### src/rtl/cpu_pkg.sv
// -----------------------------------------------------------------------------
// cpu_pkg
// Shared definitions for the MEM pipeline stage:
//   state_t      - MEM-stage FSM states (IDLE, ACCESS)
//   REG_NUM_W    - register-number width
//   WORD_W       - data word width
//   wb_fields_t  - MEM/WB pipeline register contents {wwreg, wm2reg, wrn, wr, wdo}
// -----------------------------------------------------------------------------
package cpu_pkg;

    localparam int REG_NUM_W = 5;
    localparam int WORD_W    = 32;

    typedef enum logic {
        IDLE   = 1'b0,
        ACCESS = 1'b1
    } state_t;

    typedef struct packed {
        logic                 wwreg;
        logic                 wm2reg;
        logic [REG_NUM_W-1:0] wrn;
        logic [WORD_W-1:0]    wr;
        logic [WORD_W-1:0]    wdo;
    } wb_fields_t;

endpackage

### src/rtl/mem_access_stage_if.sv
// -----------------------------------------------------------------------------
// mem_access_stage_if
// Data-memory req/ack bus between the MEM stage and data memory.
//   dmem_req   : request, held until ack          (master -> slave)
//   dmem_we    : 1 = store, 0 = load              (master -> slave)
//   dmem_addr  : word-aligned byte address        (master -> slave)
//   dmem_wdata : store data                       (master -> slave)
//   dmem_ack   : request complete, rdata valid    (slave  -> master)
//   dmem_rdata : load data                        (slave  -> master)
// -----------------------------------------------------------------------------
interface mem_access_stage_if #(
    parameter int ADDR_W = 32,
    parameter int DATA_W = 32
);
    logic              dmem_req;
    logic              dmem_we;
    logic [ADDR_W-1:0] dmem_addr;
    logic [DATA_W-1:0] dmem_wdata;
    logic              dmem_ack;
    logic [DATA_W-1:0] dmem_rdata;

    modport master (
        output dmem_req, dmem_we, dmem_addr, dmem_wdata,
        input  dmem_ack, dmem_rdata
    );

    modport slave (
        input  dmem_req, dmem_we, dmem_addr, dmem_wdata,
        output dmem_ack, dmem_rdata
    );
endinterface

### src/rtl/mem_wb_reg.sv
// -----------------------------------------------------------------------------
// mem_wb_reg
// MEM/WB pipeline register: loads i_fields when i_load is high, otherwise holds.
//   clock    : rising-edge clock
//   resetn   : asynchronous active-low clear
//   i_load   : load enable
//   i_fields : next write-back fields
//   o_fields : registered write-back fields
// -----------------------------------------------------------------------------
module mem_wb_reg
    import cpu_pkg::*;
(
    input  logic       clock,
    input  logic       resetn,
    input  logic       i_load,
    input  wb_fields_t i_fields,
    output wb_fields_t o_fields
);

    wb_fields_t r_fields;

    always_ff @(posedge clock or negedge resetn) begin
        if (!resetn) begin
            r_fields <= '0;
        end else if (i_load) begin
            r_fields <= i_fields;
        end
    end

    assign o_fields = r_fields;

endmodule

### src/rtl/mem_access_stage.sv
// -----------------------------------------------------------------------------
// mem_access_stage
// Pipeline MEM stage. ALU ops pass straight into the MEM/WB register in one
// cycle; loads/stores run a req/ack transaction to data memory while the
// stage stalls upstream (in_ready low), then update the MEM/WB register.
//
// Ports:
//   clock, resetn          : clock, asynchronous active-low reset
//   in_valid / in_ready    : EX/MEM handshake
//   mwreg, mm2reg, mwmem   : reg-write, load, store controls
//   mrn, malu, mb          : dest reg, ALU result / address, store data
//   dmem (master modport)  : data-memory req/ack bus
//   wvalid                 : one-cycle pulse, MEM/WB fields updated
//   wwreg, wm2reg, wrn,
//   wr, wdo                : MEM/WB fields
//   misalign               : misaligned-access pulse
//
// Optional feature macro: LSU_MISALIGN_CHECK_EN
//   defined   - memory ops with malu[1:0] != 0 complete at once without a
//               request, with wwreg=0 and a misalign pulse
//   undefined - low address bits ignored, misalign tied 0
// -----------------------------------------------------------------------------
module mem_access_stage
    import cpu_pkg::*;
#(
    parameter int ADDR_W = 32,
    parameter int DATA_W = 32
) (
    input  logic                 clock,
    input  logic                 resetn,
    input  logic                 in_valid,
    output logic                 in_ready,
    input  logic                 mwreg,
    input  logic                 mm2reg,
    input  logic                 mwmem,
    input  logic [REG_NUM_W-1:0] mrn,
    input  logic [DATA_W-1:0]    malu,
    input  logic [DATA_W-1:0]    mb,
    mem_access_stage_if.master   dmem,
    output logic                 wvalid,
    output logic                 wwreg,
    output logic                 wm2reg,
    output logic [REG_NUM_W-1:0] wrn,
    output logic [DATA_W-1:0]    wr,
    output logic [DATA_W-1:0]    wdo,
    output logic                 misalign
);

    state_t               r_state;
    state_t               w_state_next;

    // Memory op captured at issue; held stable for the whole ACCESS phase.
    logic                 r_we;
    logic                 r_load;
    logic                 r_wreg;
    logic [REG_NUM_W-1:0] r_rn;
    logic [DATA_W-1:0]    r_addr;
    logic [DATA_W-1:0]    r_wdata;
    logic                 r_wvalid;

    logic                 w_accept;
    logic                 w_memop;
    logic                 w_misal;
    logic                 w_issue;
    logic                 w_done;
    logic                 w_wb_load;
    wb_fields_t           w_wb_next;
    wb_fields_t           w_wb_q;

    assign w_accept = in_valid & in_ready;
    assign w_memop  = mm2reg | mwmem;

`ifdef LSU_MISALIGN_CHECK_EN
    assign w_misal = w_memop & (malu[1:0] != 2'b00);
`else
    assign w_misal = 1'b0;
`endif

    // A misaligned memory op is retired like an ALU op, so only aligned
    // memory ops start a memory transaction.
    assign w_issue   = w_accept & w_memop & ~w_misal;
    assign w_done    = (r_state == ACCESS) & dmem.dmem_ack;
    assign w_wb_load = (w_accept & ~w_issue) | w_done;

    // ---------------- FSM: state register ----------------
    always_ff @(posedge clock or negedge resetn) begin
        if (!resetn) begin
            r_state <= IDLE;
        end else begin
            r_state <= w_state_next;
        end
    end

    // ---------------- FSM: next-state logic ----------------
    always_comb begin
        w_state_next = r_state;
        case (r_state)
            IDLE:    if (w_issue) w_state_next = ACCESS;
            ACCESS:  if (dmem.dmem_ack) w_state_next = IDLE;
            default: w_state_next = IDLE;
        endcase
    end

    // ---------------- FSM: outputs (state register only) ----------------
    always_comb begin
        dmem.dmem_req = 1'b0;
        in_ready      = 1'b0;
        case (r_state)
            IDLE:    in_ready      = 1'b1;
            ACCESS:  dmem.dmem_req = 1'b1;
            default: in_ready      = 1'b0;
        endcase
    end

    assign dmem.dmem_we    = r_we;
    assign dmem.dmem_addr  = {r_addr[ADDR_W-1:2], 2'b00};
    assign dmem.dmem_wdata = r_wdata;

    // ---------------- capture of the memory op ----------------
    always_ff @(posedge clock or negedge resetn) begin
        if (!resetn) begin
            r_we    <= 1'b0;
            r_load  <= 1'b0;
            r_wreg  <= 1'b0;
            r_rn    <= '0;
            r_addr  <= '0;
            r_wdata <= '0;
        end else if (w_issue) begin
            r_we    <= mwmem;
            // Both load and store set: the store wins.
            r_load  <= mm2reg & ~mwmem;
            r_wreg  <= mwreg;
            r_rn    <= mrn;
            r_addr  <= malu;
            r_wdata <= mb;
        end
    end

    // ---------------- next MEM/WB fields ----------------
    always_comb begin
        w_wb_next = w_wb_q;
        if (r_state == ACCESS) begin
            w_wb_next.wwreg  = r_wreg;
            w_wb_next.wm2reg = r_load;
            w_wb_next.wrn    = r_rn;
            w_wb_next.wr     = r_addr;
            if (r_load) begin
                w_wb_next.wdo = dmem.dmem_rdata;
            end
        end else begin
            w_wb_next.wwreg  = mwreg & ~w_misal;
            w_wb_next.wm2reg = 1'b0;
            w_wb_next.wrn    = mrn;
            w_wb_next.wr     = malu;
        end
    end

    mem_wb_reg u_mem_wb_reg (
        .clock    (clock),
        .resetn   (resetn),
        .i_load   (w_wb_load),
        .i_fields (w_wb_next),
        .o_fields (w_wb_q)
    );

    always_ff @(posedge clock or negedge resetn) begin
        if (!resetn) begin
            r_wvalid <= 1'b0;
        end else begin
            r_wvalid <= w_wb_load;
        end
    end

`ifdef LSU_MISALIGN_CHECK_EN
    logic r_misalign;
    always_ff @(posedge clock or negedge resetn) begin
        if (!resetn) begin
            r_misalign <= 1'b0;
        end else begin
            r_misalign <= w_accept & w_misal;
        end
    end
    assign misalign = r_misalign;
`else
    assign misalign = 1'b0;
`endif

    assign wvalid = r_wvalid;
    assign wwreg  = w_wb_q.wwreg;
    assign wm2reg = w_wb_q.wm2reg;
    assign wrn    = w_wb_q.wrn;
    assign wr     = w_wb_q.wr;
    assign wdo    = w_wb_q.wdo;

endmodule

### src/flat_wrapper.sv
// flat-port wrapper written by rule: the top's interface ports become plain ports
module mem_access_stage_flat import cpu_pkg::*;
#(
    parameter int ADDR_W = 32,
    parameter int DATA_W = 32
)
  (clock, resetn, in_valid, in_ready, mwreg, mm2reg, mwmem, mrn, malu, mb, wvalid, wwreg, wm2reg, wrn, wr, wdo, misalign, dmem_dmem_req, dmem_dmem_we, dmem_dmem_addr, dmem_dmem_wdata, dmem_dmem_ack, dmem_dmem_rdata);
  mem_access_stage_if #(.ADDR_W(ADDR_W), .DATA_W(DATA_W)) dmem_i ();
  input  logic clock;
  input  logic resetn;
  input  logic in_valid;
  output logic in_ready;
  input  logic mwreg;
  input  logic mm2reg;
  input  logic mwmem;
  input  logic [REG_NUM_W-1:0] mrn;
  input  logic [DATA_W-1:0] malu;
  input  logic [DATA_W-1:0] mb;
  output logic wvalid;
  output logic wwreg;
  output logic wm2reg;
  output logic [REG_NUM_W-1:0] wrn;
  output logic [DATA_W-1:0] wr;
  output logic [DATA_W-1:0] wdo;
  output logic misalign;
  output wire logic [$bits(dmem_i.dmem_req)-1:0] dmem_dmem_req;
  output wire logic [$bits(dmem_i.dmem_we)-1:0] dmem_dmem_we;
  output wire logic [$bits(dmem_i.dmem_addr)-1:0] dmem_dmem_addr;
  output wire logic [$bits(dmem_i.dmem_wdata)-1:0] dmem_dmem_wdata;
  input wire logic [$bits(dmem_i.dmem_ack)-1:0] dmem_dmem_ack;
  input wire logic [$bits(dmem_i.dmem_rdata)-1:0] dmem_dmem_rdata;
  assign dmem_dmem_req = dmem_i.dmem_req;
  assign dmem_dmem_we = dmem_i.dmem_we;
  assign dmem_dmem_addr = dmem_i.dmem_addr;
  assign dmem_dmem_wdata = dmem_i.dmem_wdata;
  assign dmem_i.dmem_ack = dmem_dmem_ack;
  assign dmem_i.dmem_rdata = dmem_dmem_rdata;
  mem_access_stage #(.ADDR_W(ADDR_W), .DATA_W(DATA_W)) u_core (.clock(clock), .resetn(resetn), .in_valid(in_valid), .in_ready(in_ready), .mwreg(mwreg), .mm2reg(mm2reg), .mwmem(mwmem), .mrn(mrn), .malu(malu), .mb(mb), .dmem(dmem_i), .wvalid(wvalid), .wwreg(wwreg), .wm2reg(wm2reg), .wrn(wrn), .wr(wr), .wdo(wdo), .misalign(misalign));
endmodule
### config.mk
export PLATFORM = ihp-sg13g2
export DESIGN_NAME = mem_access_stage_flat
export DESIGN_NICKNAME = d
export VERILOG_FILES = /design/src/rtl/cpu_pkg.sv /design/src/rtl/mem_access_stage_if.sv /design/src/rtl/mem_wb_reg.sv /design/src/rtl/mem_access_stage.sv /design/src/flat_wrapper.sv
export SDC_FILE = /design/constraint.sdc
export NUM_CORES = 1
export LEC_CHECK = 0
export BUFFER_PORTS_ARGS = -buffer_cell sg13g2_buf_2
export CAP_MARGIN = 20
export CELL_PAD_IN_SITES_DETAIL_PLACEMENT = 2
export CELL_PAD_IN_SITES_GLOBAL_PLACEMENT = 2
export CORE_ASPECT_RATIO = 1.5
export CORE_MARGIN = 20
export CORE_UTILIZATION = 39
export CTS_CLUSTER_DIAMETER = 60
export DETAILED_ROUTE_END_ITERATION = 10
export GPL_ROUTABILITY_DRIVEN = 0
export GPL_TIMING_DRIVEN = 0
export HOLD_SLACK_MARGIN = 0.12
export PLACE_DENSITY_LB_ADDON = 0.1
export SYNTH_ARGS = -nofsm -noshare
export SYNTH_HDL_FRONTEND = slang
export SYNTH_HIERARCHICAL = 1
export SYNTH_SLANG_ARGS = --single-unit
### constraint.sdc
create_clock -name clock -period 3.4 [get_ports clock]
set_input_delay 0.68 -clock clock [delete_from_list [all_inputs] [get_ports clock]]
set_output_delay 0.68 -clock clock [all_outputs]
set_load 0.02 [all_outputs]
==> impl.org, run 1 <==
** Status
- Outcome :: complete, but fails checks
- Failing checks :: fanout limit

** Global route
- Via count of the first global-routing pass :: 5154
- The number of antenna violations at the first check in global routing was 0.
- Summed over all layers, the global routing overflow is 0.
- Entering global routing, the biggest net connects 17 pins.
- First-pass GRT wire length :: 42900 um
- Across every metal layer, demand over resource in global routing totals 0.0841.

** Routing
- Residual DRC count :: 0
- DR WL/cell :: 37.6 um
- After detailed routing, the wire length on Metal2 is 16300 um.
- The count of nets left with antenna violations once routing finished came out at 0.
- The routed design uses 53 um of Metal4 wire.
- Number of violations reported at the end of detailed-routing iteration 0 :: 100
- The final route contains 4395 vias.
- The first detailed-routing pass took 4 iterations.
- Total Metal3 wirelength after detailed routing :: 13200 um
- Wires add up to 29500 um.
- Dividing the detail-routed via count by the number of cells gives 5.60.

** Layout
- Proportion of layout cells with a drive suffix above 1 :: 0.403
- Multi-input gate area in the final layout :: 0.00394 mm2
- Registers take 0.00710 mm2.
- Relative to the synthesized area, the layout overhead comes to 34.3%.
- Final net count :: 880
- Final core utilization :: 0.534
- The number of antenna diodes in the final layout is 0.
- The filler cells instantiated in the layout total 1732.

** STA
- Timing would allow up to 499 MHz.
- At the pin with the least slew margin, the transition time is 0.301 ns.
- The max-fanout violation count was 1.
- In this run the tightest slew margin relative to its limit is 0.880.
- Setup repair after global routing missed its margin :: false
- In the finished design, the share of the clock period the worst path needs comes to 0.589.
- Final Max Slew Viols :: 0
- Setup TNS :: 0 ns
- Clk_skew :: 0.00461 ns
- Min Tclk post-route :: 2.00 ns
- The count of endpoints failing hold in the final timing report was 0.
- Total setup violations reported at the end of the flow :: 0
- Hold Worst Slack :: 0.285 ns

** Clocking
- Clock-pin slew was measured on the worst setup and hold paths at 0.03 ns.
- Post CTS Setup Buffer Count :: 0
- TritonCTS clock tree :: built
- In this run, CTS created clock tree buffers numbering 49.
- CTS built an H-tree with a depth of 5.
- Worst-case clock buffer depth :: 3
- The tree built by TritonCTS fans out to 145 sinks.
- Resized Gates After CTS :: 0
- In this run, post-CTS hold repair placed 0 buffers.
- Clock latency on the worst-skew pair, taken at its later pin, is 0.36 ns.
- The tree is rooted in a sg13g2_buf_8.

** Power and ir drop
- Switching power total :: 1.64 mW
- For this design the ratio of total power to cell area is 430 mW/mm2.
- Peak VDD IR :: 0.0165 V
- Of the total power, registers draw 0.470.
- Net switching share of the total power :: 0.234
- Internal portion of total power :: 5.35 mW
- The share of total power dissipated in combinational logic is 0.239.
- Summed over all cells, the static leakage comes to 1020 nW.
- Overall power consumption :: 6.99 mW
- Portion of total power attributed to the clock network :: 0.290

** Setup path
- Along the worst path, the maximum fanout reaches 8.
- The worst setup path is captured at an output pin.
- Setup slack on the worst reg-to-reg path comes out at 1.61 ns.
- Worst endpoint required time :: 2.72 ns
- Start-to-end type of the worst setup path :: flop to output pin
- The worst setup path is launched from a flop.
- Data on the critical path arrives at its endpoint at 1.32 ns.

** Synth
- In the synthesized netlist, the cells that appear most often are 210 x sg13g2_mux2_1, 145 x sg13g2_dfrbpq_1, 37 x sg13g2_buf_1.
- In this run the cell area of the synthesized design comes to 0.0121 mm2.
- Of the post-synthesis cell area, the dominant cell type holds 0.588.
- Of the synthesized area, sequential elements account for 0.588.
- In this run, synthesis produced a sequential element count of 145.
- Syn Inst Count :: 429
- Of the post-synthesis cell area, the part taken by muxes is 0.317.
- Simple-gate share of the synthesized area :: 0.00465
- Synth Warn # :: 5
- Synthesized-area fraction occupied by ao, oa, aoi and oai cells :: 0.00420
- In the post-synthesis netlist, the biggest area contributors are sg13g2_dfrbpq_1 59%, sg13g2_mux2_1 32%, sg13g2_buf_16 5.6%, sg13g2_buf_1 2.2%, sg13g2_a21oi_1 0.23%.
- A synthesized cell averages 28.2 um2.
- Synthesis instantiated 17 different standard cells from the library.
- Post-synthesis xor/xnor area fraction :: 0
- Dominant combinational cell family by area after synthesis :: multiplexers
- sg13g2_mux2_1 is the most common cell in the netlist.
- In the synthesized netlist the dominant register cell turns out to be sg13g2_dfrbpq_1.
- Area leader, netlist :: sg13g2_dfrbpq_1

** Hold path
- The min-delay analysis places its worst path in the category flop to flop.

** Die
- 248 I/O pins were placed.
- Core region area :: 0.0304 mm2
- The initial utilization of the core area, before any placement, comes to 0.398.
- Die X :: 184 um
- Row cnt :: 56
- The die covers 0.0470 mm2.
- Number of tap cells added at floorplan :: 0
- From bottom edge to top edge, the die measures 256 um.

** Placement
- After legalization and detailed placement, the total HPWL measured 23400 um.
- I/O Buffers :: 244

** Run
- Max-cap violations in this run came to 0.
==> critical path, cell delays in order, from the launching register on <==
cell,delay (ns)
sg13g2_dfrbpq_1,0.19
sg13g2_buf_4,0.11
sg13g2_buf_1,0.14
sg13g2_buf_1,0.29
sg13g2_inv_1,0.10
sg13g2_buf_2,0.12
==> power by group through the flow <==
stage | Combinational (mW) | Sequential [mW] | Clock (mW)
after floorplan | 0.757 | 3.51 | 0
after global placement | 1.64 | 3.28 | 0
after detailed placement | 1.69 | 3.30 | 0
after CTS | 1.70 | 3.30 | 2.05
after global routing | 1.79 | 3.34 | 2.14
final | 1.67 | 3.28 | 2.03
==> registers in the layout, summed over array words and instances (netlist names) <==
register,count
u_core/u_mem_wb_reg/o_fields,71
u_core/dmem.dmem_wdata,32
u_core/r_addr,32
u_core/r_rn,5
u_core/dmem.dmem_we,1
u_core/r_load,1
u_core/r_state,1
u_core/r_wreg,1
u_core/wvalid,1
==> through the flow <==
step           cell area [um2]  std cells  setup WS [ns]
2_1_floorplan            12100        431           1.97
3_3_place_gp             14300        675          0.673
3_5_place_dp             14600        721           1.45
4_1_cts                  16200        785           1.34
5_1_grt                  16200        785           1.27
6_report                 16200        785           1.40
==> cell families (layout without fill, tap and decap cells) <==
| kind of cell | after synthesis | in the layout |
|---|---|---|
| DFF | 145 | 145 |
| other | 1 | 3 |
| muxes | 211 | 211 |
| buffers and inverters | 61 | 415 |
| AOI/OAI and AO/OA | 5 | 5 |
| and+or+nand+nor | 6 | 6 |
==> final timing paths <==
| path | from | endpoint | depth (start not counted) |
|---|---|---|---|
| max | u_core/r_state | in_ready | 5 |
| min | u_core/r_load | u_core/r_load | 2 |
| max reg2reg | u_core/r_state | u_core/u_mem_wb_reg/o_fields[40] | 9 |
| min reg2reg | u_core/r_load | u_core/r_load | 2 |
| max in group asynchronous | resetn | u_core/u_mem_wb_reg/o_fields[3] | 5 |
| min in group asynchronous | resetn | u_core/u_mem_wb_reg/o_fields[52] | 3 |
==> routing by layer <==
metal,vias up,global-route usage,part of all wire
Metal5,-,0,0
Metal4,0,0,0.0018
Metal3,16,0.132,0.45
Metal2,2066,0.213,0.55
Metal1,2313,-,-
==> layout make-up <==
| class | instances | area share |
|---|---|---|
| Clock inverter | 15 | 0.00503 |
| Sequential cell | 145 | 0.438 |
| Buffer | 57 | 0.0625 |
| Multi-Input combinational cell | 222 | 0.243 |
| Tie cell | 3 | 0.00134 |
| Clock buffer | 49 | 0.0927 |
| Inverter | 4 | 0.00134 |
| Timing Repair Buffer | 290 | 0.157 |
==> cells in the final DEF, fill, tap and decap left out, types with 2 or more instances in the layout <==
cell,instances
sg13g2_dfrbpq_1,145
sg13g2_inv_1,19
sg13g2_buf_16,31
sg13g2_mux2_1,210
sg13g2_buf_1,83
sg13g2_nor2b_2,2
sg13g2_a21oi_1,3
sg13g2_buf_8,34
sg13g2_tielo,3
sg13g2_buf_2,247
sg13g2_nor2_1,2
No activity file was read; power rests on OpenSTA's default activity.
==> run 2: changes to the inputs <==
ABC_AREA = 1   (was not set)
CORE_UTILIZATION = 31   (was 39)
clock period = 1.6 ns   (was 3.4 ns; I/O delays follow)
==> run 2 against run 1 <==
Against the previous run:
- the run still ends with fanout limit unresolved
- clock-buffer cell count is the same
- wire length grew 31%
- total power grew 110%
- clock skew shrank 0.0015 ns
- combinational power grew 120%
- register-to-register slack lost 1.5 ns
- worst hold slack lost 0.12 ns
- die area grew 36%
- cell count grew 59%
- critical endpoint is now u_core/u_mem_wb_reg/o_fields[13]
==> impl.org, run 2 <==
** Status
- The flow ran to the end, but the final reports show violations.
- Failing checks :: fanout limit

** Die
- Die X :: 213 um
- Row cnt :: 67
- Die area :: 0.0638 mm2
- Starting density of the core :: 0.318
- Count of boundary I/O pins :: 248
- Core region area :: 0.0438 mm2
- Die height :: 299 um
- Number of tap cells added at floorplan :: 0

** STA
- Across all hold checks on the routed design, the worst slack comes to 0.170 ns.
- Number of max-fanout violations in the final report :: 1
- Max Fclk :: 679 MHz
- Setup repair after global routing missed its margin :: false
- Worst relative slew slack :: 0.880
- For the pin with the worst max-slew slack, the measured transition is 0.301 ns.
- Total setup violations reported at the end of the flow :: 0
- Period Utilization, post-route :: 0.921
- Final Max Slew Viols :: 0
- The clock arrives with 0.00314 ns of skew.
- The count of endpoints failing hold in the final timing report was 0.
- Subtracting the final worst setup slack from the clock period gives 1.47 ns.

** Clocking
- Clock root buffer :: sg13g2_buf_8
- After clock tree synthesis, the clock-pin slew on the worst setup and hold paths is 0.03 ns.
- Counting the buffers created by CTS gives 49.
- Clock latency on the worst-skew pair :: 0.37 ns
- Clock tree synthesis found a total of 145 sinks.
- TritonCTS clock tree :: built
- Worst-case clock buffer depth :: 3
- CTS H-tree depth :: 5

** Setup path
- The worst setup path is captured at a flop.
- Launching point of the worst reg2reg path :: u_core/r_state
- Arrival time worst endpoint :: 1.74 ns
- Start-to-end type of the worst setup path :: flop to flop
- STA puts the critical path data required time at 1.86 ns.
- Worst-case reg-to-reg path depth :: 14
- Slack of the worst reg-to-reg path :: 0.13 ns
- The worst register-to-register path ends at u_core/u_mem_wb_reg/o_fields[13].
- In this run the worst setup path begins at u_core/r_state.
- The critical path ends at u_core/u_mem_wb_reg/o_fields[13].
- STA classifies the critical path startpoint as a flop.
- In this run the worst path has a maximum fanout of 8.

** Placement
- Hpwl dp :: 30100 um
- I/O Buffers :: 244

** Layout
- Most frequent cells in the layout :: 253 x sg13g2_buf_2, 251 x sg13g2_nand2_1, 212 x sg13g2_nand2_2
- The library cell used most frequently in the layout, excluding fill and tap cells, is sg13g2_buf_2.
- Syn-to-layout area delta :: 40.4%
- Counting the fill cells in the layout gives 2845.
- The multi-input combinational cells in the finished layout cover a total of 0.00518 mm2.
- Sequential standard cell area :: 0.00710 mm2
- Measured on the finished design, the core utilization comes to 0.446.
- Antenna cell count :: 0
- Final net count :: 1343
- Proportion of layout cells with a drive suffix above 1 :: 0.454
- Largest register FFs :: 71

** Power and ir drop
- Proportion of power drawn by flip-flops and latches :: 0.461
- Ratio of total power to cell area :: 756 mW/mm2
- For this design the total switching power over the nets is 3.80 mW.
- The internal power of the cells totals 11.0 mW.
- Part of the power in combinational logic :: 0.245
- Peak VDD IR :: 0.0231 V
- Portion of total power attributed to the clock network :: 0.294
- Net switching share of the total power :: 0.257
- For this design the static power due to leakage is 1660 nW.

** Synth
- Of the total synthesized cell area, the portion taken by XOR and XNOR cells is 0.
- Avg Inst Size Synth :: 17.3 um2
- Multiplexer fraction of the synthesized cell area :: 0.0496
- Area leader, netlist :: sg13g2_dfrbpq_1
- Top flip-flop cell by instance count after synthesis :: sg13g2_dfrbpq_1
- Synthesized-area fraction occupied by ao, oa, aoi and oai cells :: 0.0222
- Dominant combinational cell family by area after synthesis :: simple AND/OR/NAND/NOR gates
- For this run, the number of Yosys warnings is 5.
- Sequential cell area fraction in the yosys report :: 0.510
- Most common cell in the synthesized netlist :: sg13g2_nand2_1
- Synth area leaders :: sg13g2_dfrbpq_1 51%, sg13g2_nand2_2 17%, sg13g2_nand2_1 13%, sg13g2_mux2_1 5.0%, sg13g2_buf_16 4.9%
- The share of synthesized area in the top cell type comes to 0.510.
- Simple-gate share of the synthesized area :: 0.300
- Area of the mapped netlist :: 0.0139 mm2
- Synthesis instantiated 19 different standard cells from the library.
- Syn Inst Count :: 802
- After synthesis the netlist holds a flip-flop and latch count of 145.
- Most frequent cells after synthesis :: 252 x sg13g2_nand2_1, 211 x sg13g2_nand2_2, 145 x sg13g2_dfrbpq_1

** Global route
- The via count of the first global-routing pass is 7474.
- Pin count of the biggest net entering global routing :: 17
- In the global route stage, overall resource usage came out at 0.0813.
- First-pass GRT wire length :: 57500 um
- Antenna violations before repair :: 0
- The total overflow left after global routing is 0.

** Routing
- The pre-antenna-repair detailed-routing pass consisted of 4 iterations.
- Number of violations reported at the end of detailed-routing iteration 0 :: 173
- Summing over every cut layer, the via total after detailed routing is 6429.
- Routed Wire Length :: 38600 um
- Dividing the detail-routed via count by the number of cells gives 5.15.
- For this run, design rule violations remaining after detail routing come to 0.
- DR WL/cell :: 30.9 um
- Number of nets with antenna violations after detailed routing :: 0

** Hold path
- Worst hold path class :: input pin to flop
- The worst hold path begins at mm2reg.

** Run
- The tool flagged a number of max-cap violations equal to 0.
## run 2: cell types whose count changed after synthesis, moves of 9 or more
cell	previous run	this run
sg13g2_buf_4	1	10
sg13g2_buf_8	1	10
sg13g2_inv_1	4	37
sg13g2_mux2_1	210	38
sg13g2_nand2_1	1	252
sg13g2_nand2_2	0	211
sg13g2_o21ai_1	0	33
## run 2: timing repair
action / CTS / global route
endpoints found under the hold margin: 71 / 0
setup buffers: 0 / 0
setup endpoints to repair: 71 / 60
gates resized for setup: 32 / 6
hold buffers: 71 / 0
## run 2: worst min path at each step
stage	endpoint	cells after the start
2_1_floorplan	u_core/r_addr[0]	2
3_3_place_gp	u_core/dmem.dmem_wdata[16]	2
3_5_place_dp	u_core/dmem.dmem_wdata[18]	2
4_1_cts	u_core/r_load	3
5_1_grt	u_core/r_load	3
6_report	u_core/r_load	3
## run 2: routing by layer
layer | track usage | vias to the layer above | routed length [um] | part of all wire
Metal1 | - | 3422 | - | -
Metal2 | 0.203 | 2999 | 21100 | 0.55
Metal5 | 0 | - | 0 | 0
Metal3 | 0.130 | 8 | 17500 | 0.45
Metal4 | 0 | 0 | 23 | 0.00060
## run 2: cells by family (layout without fill, tap and decap cells)
| kind of cell | count (synthesis) | count (layout) |
|---|---|---|
| other | 1 | 3 |
| AO/OA/AOI/OAI | 34 | 34 |
| flip-flops | 145 | 145 |
| AND/OR/NAND/NOR | 469 | 469 |
| buffers and inverters | 115 | 559 |
| multiplexers | 38 | 38 |
## run 2: worst max-delay path: stages (launching register included)
cell	delay [ns]
sg13g2_dfrbpq_1	0.19
sg13g2_buf_8	0.10
sg13g2_buf_8	0.08
sg13g2_buf_8	0.09
sg13g2_buf_8	0.08
sg13g2_buf_8	0.09
sg13g2_nand2_1	0.05
sg13g2_nand2_2	0.09
sg13g2_buf_16	0.10
sg13g2_buf_8	0.11
sg13g2_inv_16	0.06
sg13g2_buf_16	0.08
sg13g2_buf_4	0.13
sg13g2_nand2_2	0.06
sg13g2_nand2_2	0.03
## run 2: per-stage QoR
stage / total power [mW] / setup slack [ns] / instances / instance area (um2) / setup TNS (ns)
2_1_floorplan: 8.81 / 0.487 / 804 / 13900 / 0
3_3_place_gp: 10.2 / -1.03 / 1048 / 16100 / -136.97
3_5_place_dp: 10.3 / -1.04 / 1113 / 16600 / -68.25
4_1_cts: 14.9 / 0.0151 / 1248 / 19500 / 0
5_1_grt: 15.4 / 0.00145 / 1248 / 19500 / 0
6_report: 14.8 / 0.127 / 1248 / 19500 / 0
## run 2: power groups by stage
stage | sequential [mW] | combinational [mW] | clock, mW
2_1_floorplan | 7.21 | 1.60 | 0
5_1_grt | 6.89 | 3.96 | 4.60
4_1_cts | 6.81 | 3.67 | 4.42
3_5_place_dp | 6.83 | 3.51 | 0
6_report | 6.80 | 3.62 | 4.34
3_3_place_gp | 6.84 | 3.38 | 0
## run 2: layout make-up
type	instances	share of cell area
Sequential cell	145	0.364
Multi-Input combinational cell	541	0.265
Timing Repair Buffer	380	0.205
Clock buffer	49	0.0770
Buffer	76	0.0707
Inverter	39	0.0130
Clock inverter	15	0.00418
Tie cell	3	0.00111
==> run 3: changes to the inputs <==
CORE_UTILIZATION = 37   (was 31)
clock period = 1.9 ns   (was 1.6 ns; I/O delays follow)
==> run 3 against run 2 <==
Against the previous run:
- the flow still finishes with violations (fanout limit)
- combinational power decreased by 20%
- cell area is 6.7% lower
- die area shrank 14%
- total power decreased by 17%
- cell count is 5.6% lower
- setup slack improved by 0.054 ns
- worst hold slack got worse by 0.0021 ns
- clock skew is 0.0027 ns higher
- first-iteration DRC count increased by 30%
- sequential power is 16% lower
- via count decreased by 4.0%
- critical path depth fell by 1
- critical endpoint is now u_core/u_mem_wb_reg/o_fields[42]
- highest routed layer unchanged
==> impl.org, run 3 (synthesis results as in run 2) <==
** Placement
- OpenSTA, run right after detailed placement, puts the worst setup slack at -0.312 ns.
- I/O Buffers :: 244
- Hpwl dp :: 29500 um
- Area post-placement :: 0.0166 mm2

** STA
- In the finished design, the share of the clock period the worst path needs comes to 0.905.
- Setup violations remaining at the end of the flow were counted as 0.
- Clk_skew :: 0.00583 ns
- Worst relative slew slack :: 0.869
- Setup TNS :: 0 ns
- Once routing completed, OpenROAD measured the worst setup slack at 0.181 ns.
- Setup repair after global routing missed its margin :: false
- Transition time at the pin with the least slew margin :: 0.327 ns
- Final Max Slew Viols :: 0
- Number of endpoints with negative hold slack in the final report :: 0
- The max-fanout violation count is 1.
- Hold timing on the final database bottoms out at a slack of 0.168 ns.
- Min Tclk post-route :: 1.72 ns
- Max Fclk :: 582 MHz

** Routing
- Via-to-Cell Ratio :: 5.24
- The final layout contains routed wiring with a total length of 37000 um.
- Residual DRC count :: 0
- Dividing the detail-routed wire length by the instance count gives 31.4 um.
- Number of violations reported at the end of detailed-routing iteration 0 :: 225
- Drt pass-1 iters :: 4
- Detailed routing inserted a total of 6175 vias.
- In this run the remaining antenna-violating nets after routing total 0.

** Layout
- Syn-to-layout area delta :: 31.0%
- In the final layout, the share of cells above drive strength 1 is 0.469.
- Area of all placed cells without fillers :: 0.0182 mm2
- Sequential standard cell area :: 0.00710 mm2
- Multi-input gate area in the final layout :: 0.00518 mm2
- The library cells used most frequently in the layout, excluding fill and tap cells, are 252 x sg13g2_buf_2, 252 x sg13g2_nand2_1, 211 x sg13g2_nand2_2.
- Antenna cell count :: 0
- Final-layout fill cell count :: 2386
- Final net count :: 1273
- The register with the most flip-flops in the layout has 71 of them.

** Setup path
- Worst endpoint required time :: 2.16 ns
- Maximum fanout along the worst path :: 8
- STA puts the critical path data arrival time at 1.97 ns.
- On the worst path, the slowest cell contributes a delay of 0.25 ns.
- For flop-to-flop paths, the worst setup slack is 0.18 ns.
- The worst register-to-register path begins at u_core/r_state.
- Start-to-end type of the worst setup path :: flop to flop
- Worst path slowest cell :: sg13g2_buf_1
- The worst setup path is launched from a flop.
- Destination of the worst register-to-register timing path :: u_core/u_mem_wb_reg/o_fields[42]
- The critical path goes through buf_8 > buf_8 > buf_2 > buf_4 > nand2_1 > nand2_1 > buf_16 > buf_4 > inv_16 > buf_16 > buf_1 > nand2_2 > nand2_2.
- The worst register-to-register path has a depth of 13.
- Endpoint class of the critical path :: flop

** Global route
- For this run the aggregate overflow at the end of global routing stands at 0.
- First-pass GRT wire length :: 54600 um
- Entering global routing, the biggest net connects 17 pins.
- Via count of the first global-routing pass :: 7022
- Global-route usage over all layers :: 0.0903
- The number of antenna violations at the first check in global routing was 0.

** Power and ir drop
- Internal portion of total power :: 9.11 mW
- Switching power total :: 3.19 mW
- Of the total power, combinational logic draws 0.237.
- Of the total power, the clock network draws 0.298.
- Ratio of total power to cell area :: 675 mW/mm2
- Of the total power, registers draw 0.466.
- Leakage power :: 1290 nW
- VDD sags by at most 0.0155 V.
- Net switching share of the total power :: 0.260

** Clocking
- Worst-case clock buffer depth :: 3
- Clock sink count :: 145
- TritonCTS built the clock tree.
- Clock buffers created by TritonCTS :: 49
- The H-tree generated during clock tree synthesis spans 5 levels.
- Clock root buffer :: sg13g2_buf_8
- Clock-pin slew was measured on the worst setup and hold paths at 0.03 ns.
- At the later pin of the worst-skew pair, clock insertion delay measures 0.38 ns.

** Hold path
- Hold-critical path depth :: 3
- Worst hold path class :: input pin to flop
- Startpoint of the worst hold path :: mb[3]
- Hold EP :: u_core/dmem.dmem_wdata[3]

** Run
- Max-cap check violation count :: 0

** Die
- Die height :: 278 um
- Row cnt :: 62
- The initial utilization of the core area, before any placement, comes to 0.376.
- In this run the standard cell core region covers 0.0370 mm2.
- Number of tap cells added at floorplan :: 0
- Count of boundary I/O pins :: 248
- The floorplan step defined a die boundary enclosing 0.0550 mm2.
- Die X :: 198 um

** Status
- Outcome :: complete, but fails checks
- The checks that failed: fanout limit.
-- run 3: power by group through the flow --
stage	logic (mW)	registers, mW	clock network (mW)
global placement	2.83	5.76	0
global route	3.18	5.81	3.87
CTS	2.97	5.74	3.71
detailed placement	2.95	5.76	0
finish	2.91	5.73	3.67
floorplan	1.35	6.07	0
-- run 3: layout make-up --
| class | instances | share of cell area |
|---|---|---|
| clock inverter | 15 | 0.00448 |
| tie | 3 | 0.00119 |
| clock buffer | 49 | 0.0825 |
| inverter | 39 | 0.0139 |
| multi-input combinational | 541 | 0.284 |
| sequential | 145 | 0.390 |
| timing repair buffer | 310 | 0.149 |
| buffer | 76 | 0.0753 |
-- run 3: worst max-delay path: cells and delay by family, from the launching register on --
family	cells	cell delay, ns
AND/OR/NAND/NOR	4	0.29
flip-flops	1	0.18
buffers and inverters	9	1.12
-- run 3: metrics by stage --
step | instances | power (mW) | util
after floorplan | 804 | 7.42 | -
after global placement | 1048 | 8.58 | 0.436
after detailed placement | 1113 | 8.71 | 0.449
after CTS | 1177 | 12.4 | 0.492
after global routing | 1178 | 12.9 | 0.492
final | 1178 | 12.3 | 0.492
-- run 3: worst max path at each step --
stage / startpoint / endpoint / slack, ns / cells past startpoint
2_1_floorplan: u_core/r_state / u_core/u_mem_wb_reg/o_fields[0] / 0.79 / 10
3_3_place_gp: resetn / u_core/u_mem_wb_reg/o_fields[26] / -0.76 / 1
3_5_place_dp: u_core/r_state / u_core/u_mem_wb_reg/o_fields[2] / -0.31 / 13
4_1_cts: u_core/r_state / u_core/u_mem_wb_reg/o_fields[62] / 0.12 / 13
5_1_grt: u_core/r_state / u_core/u_mem_wb_reg/o_fields[34] / 0.03 / 13
6_report: u_core/r_state / u_core/u_mem_wb_reg/o_fields[42] / 0.18 / 13
-- run 3: what timing repair did --
item	CTS	global route
gates resized for setup	3	0
setup buffers	0	0
endpoints found under the hold margin	0	1
endpoints found under the setup margin	70	0
hold buffers	0	1
-- run 3: routing by layer --
layer / global-route usage / up-vias / routed length [um]
Metal2: 0.231 / 2879 / 20800
Metal5: 0 / - / 0
Metal3: 0.139 / 14 / 16100
Metal4: 0.000725 / 0 / 119
Metal1: - / 3282 / -
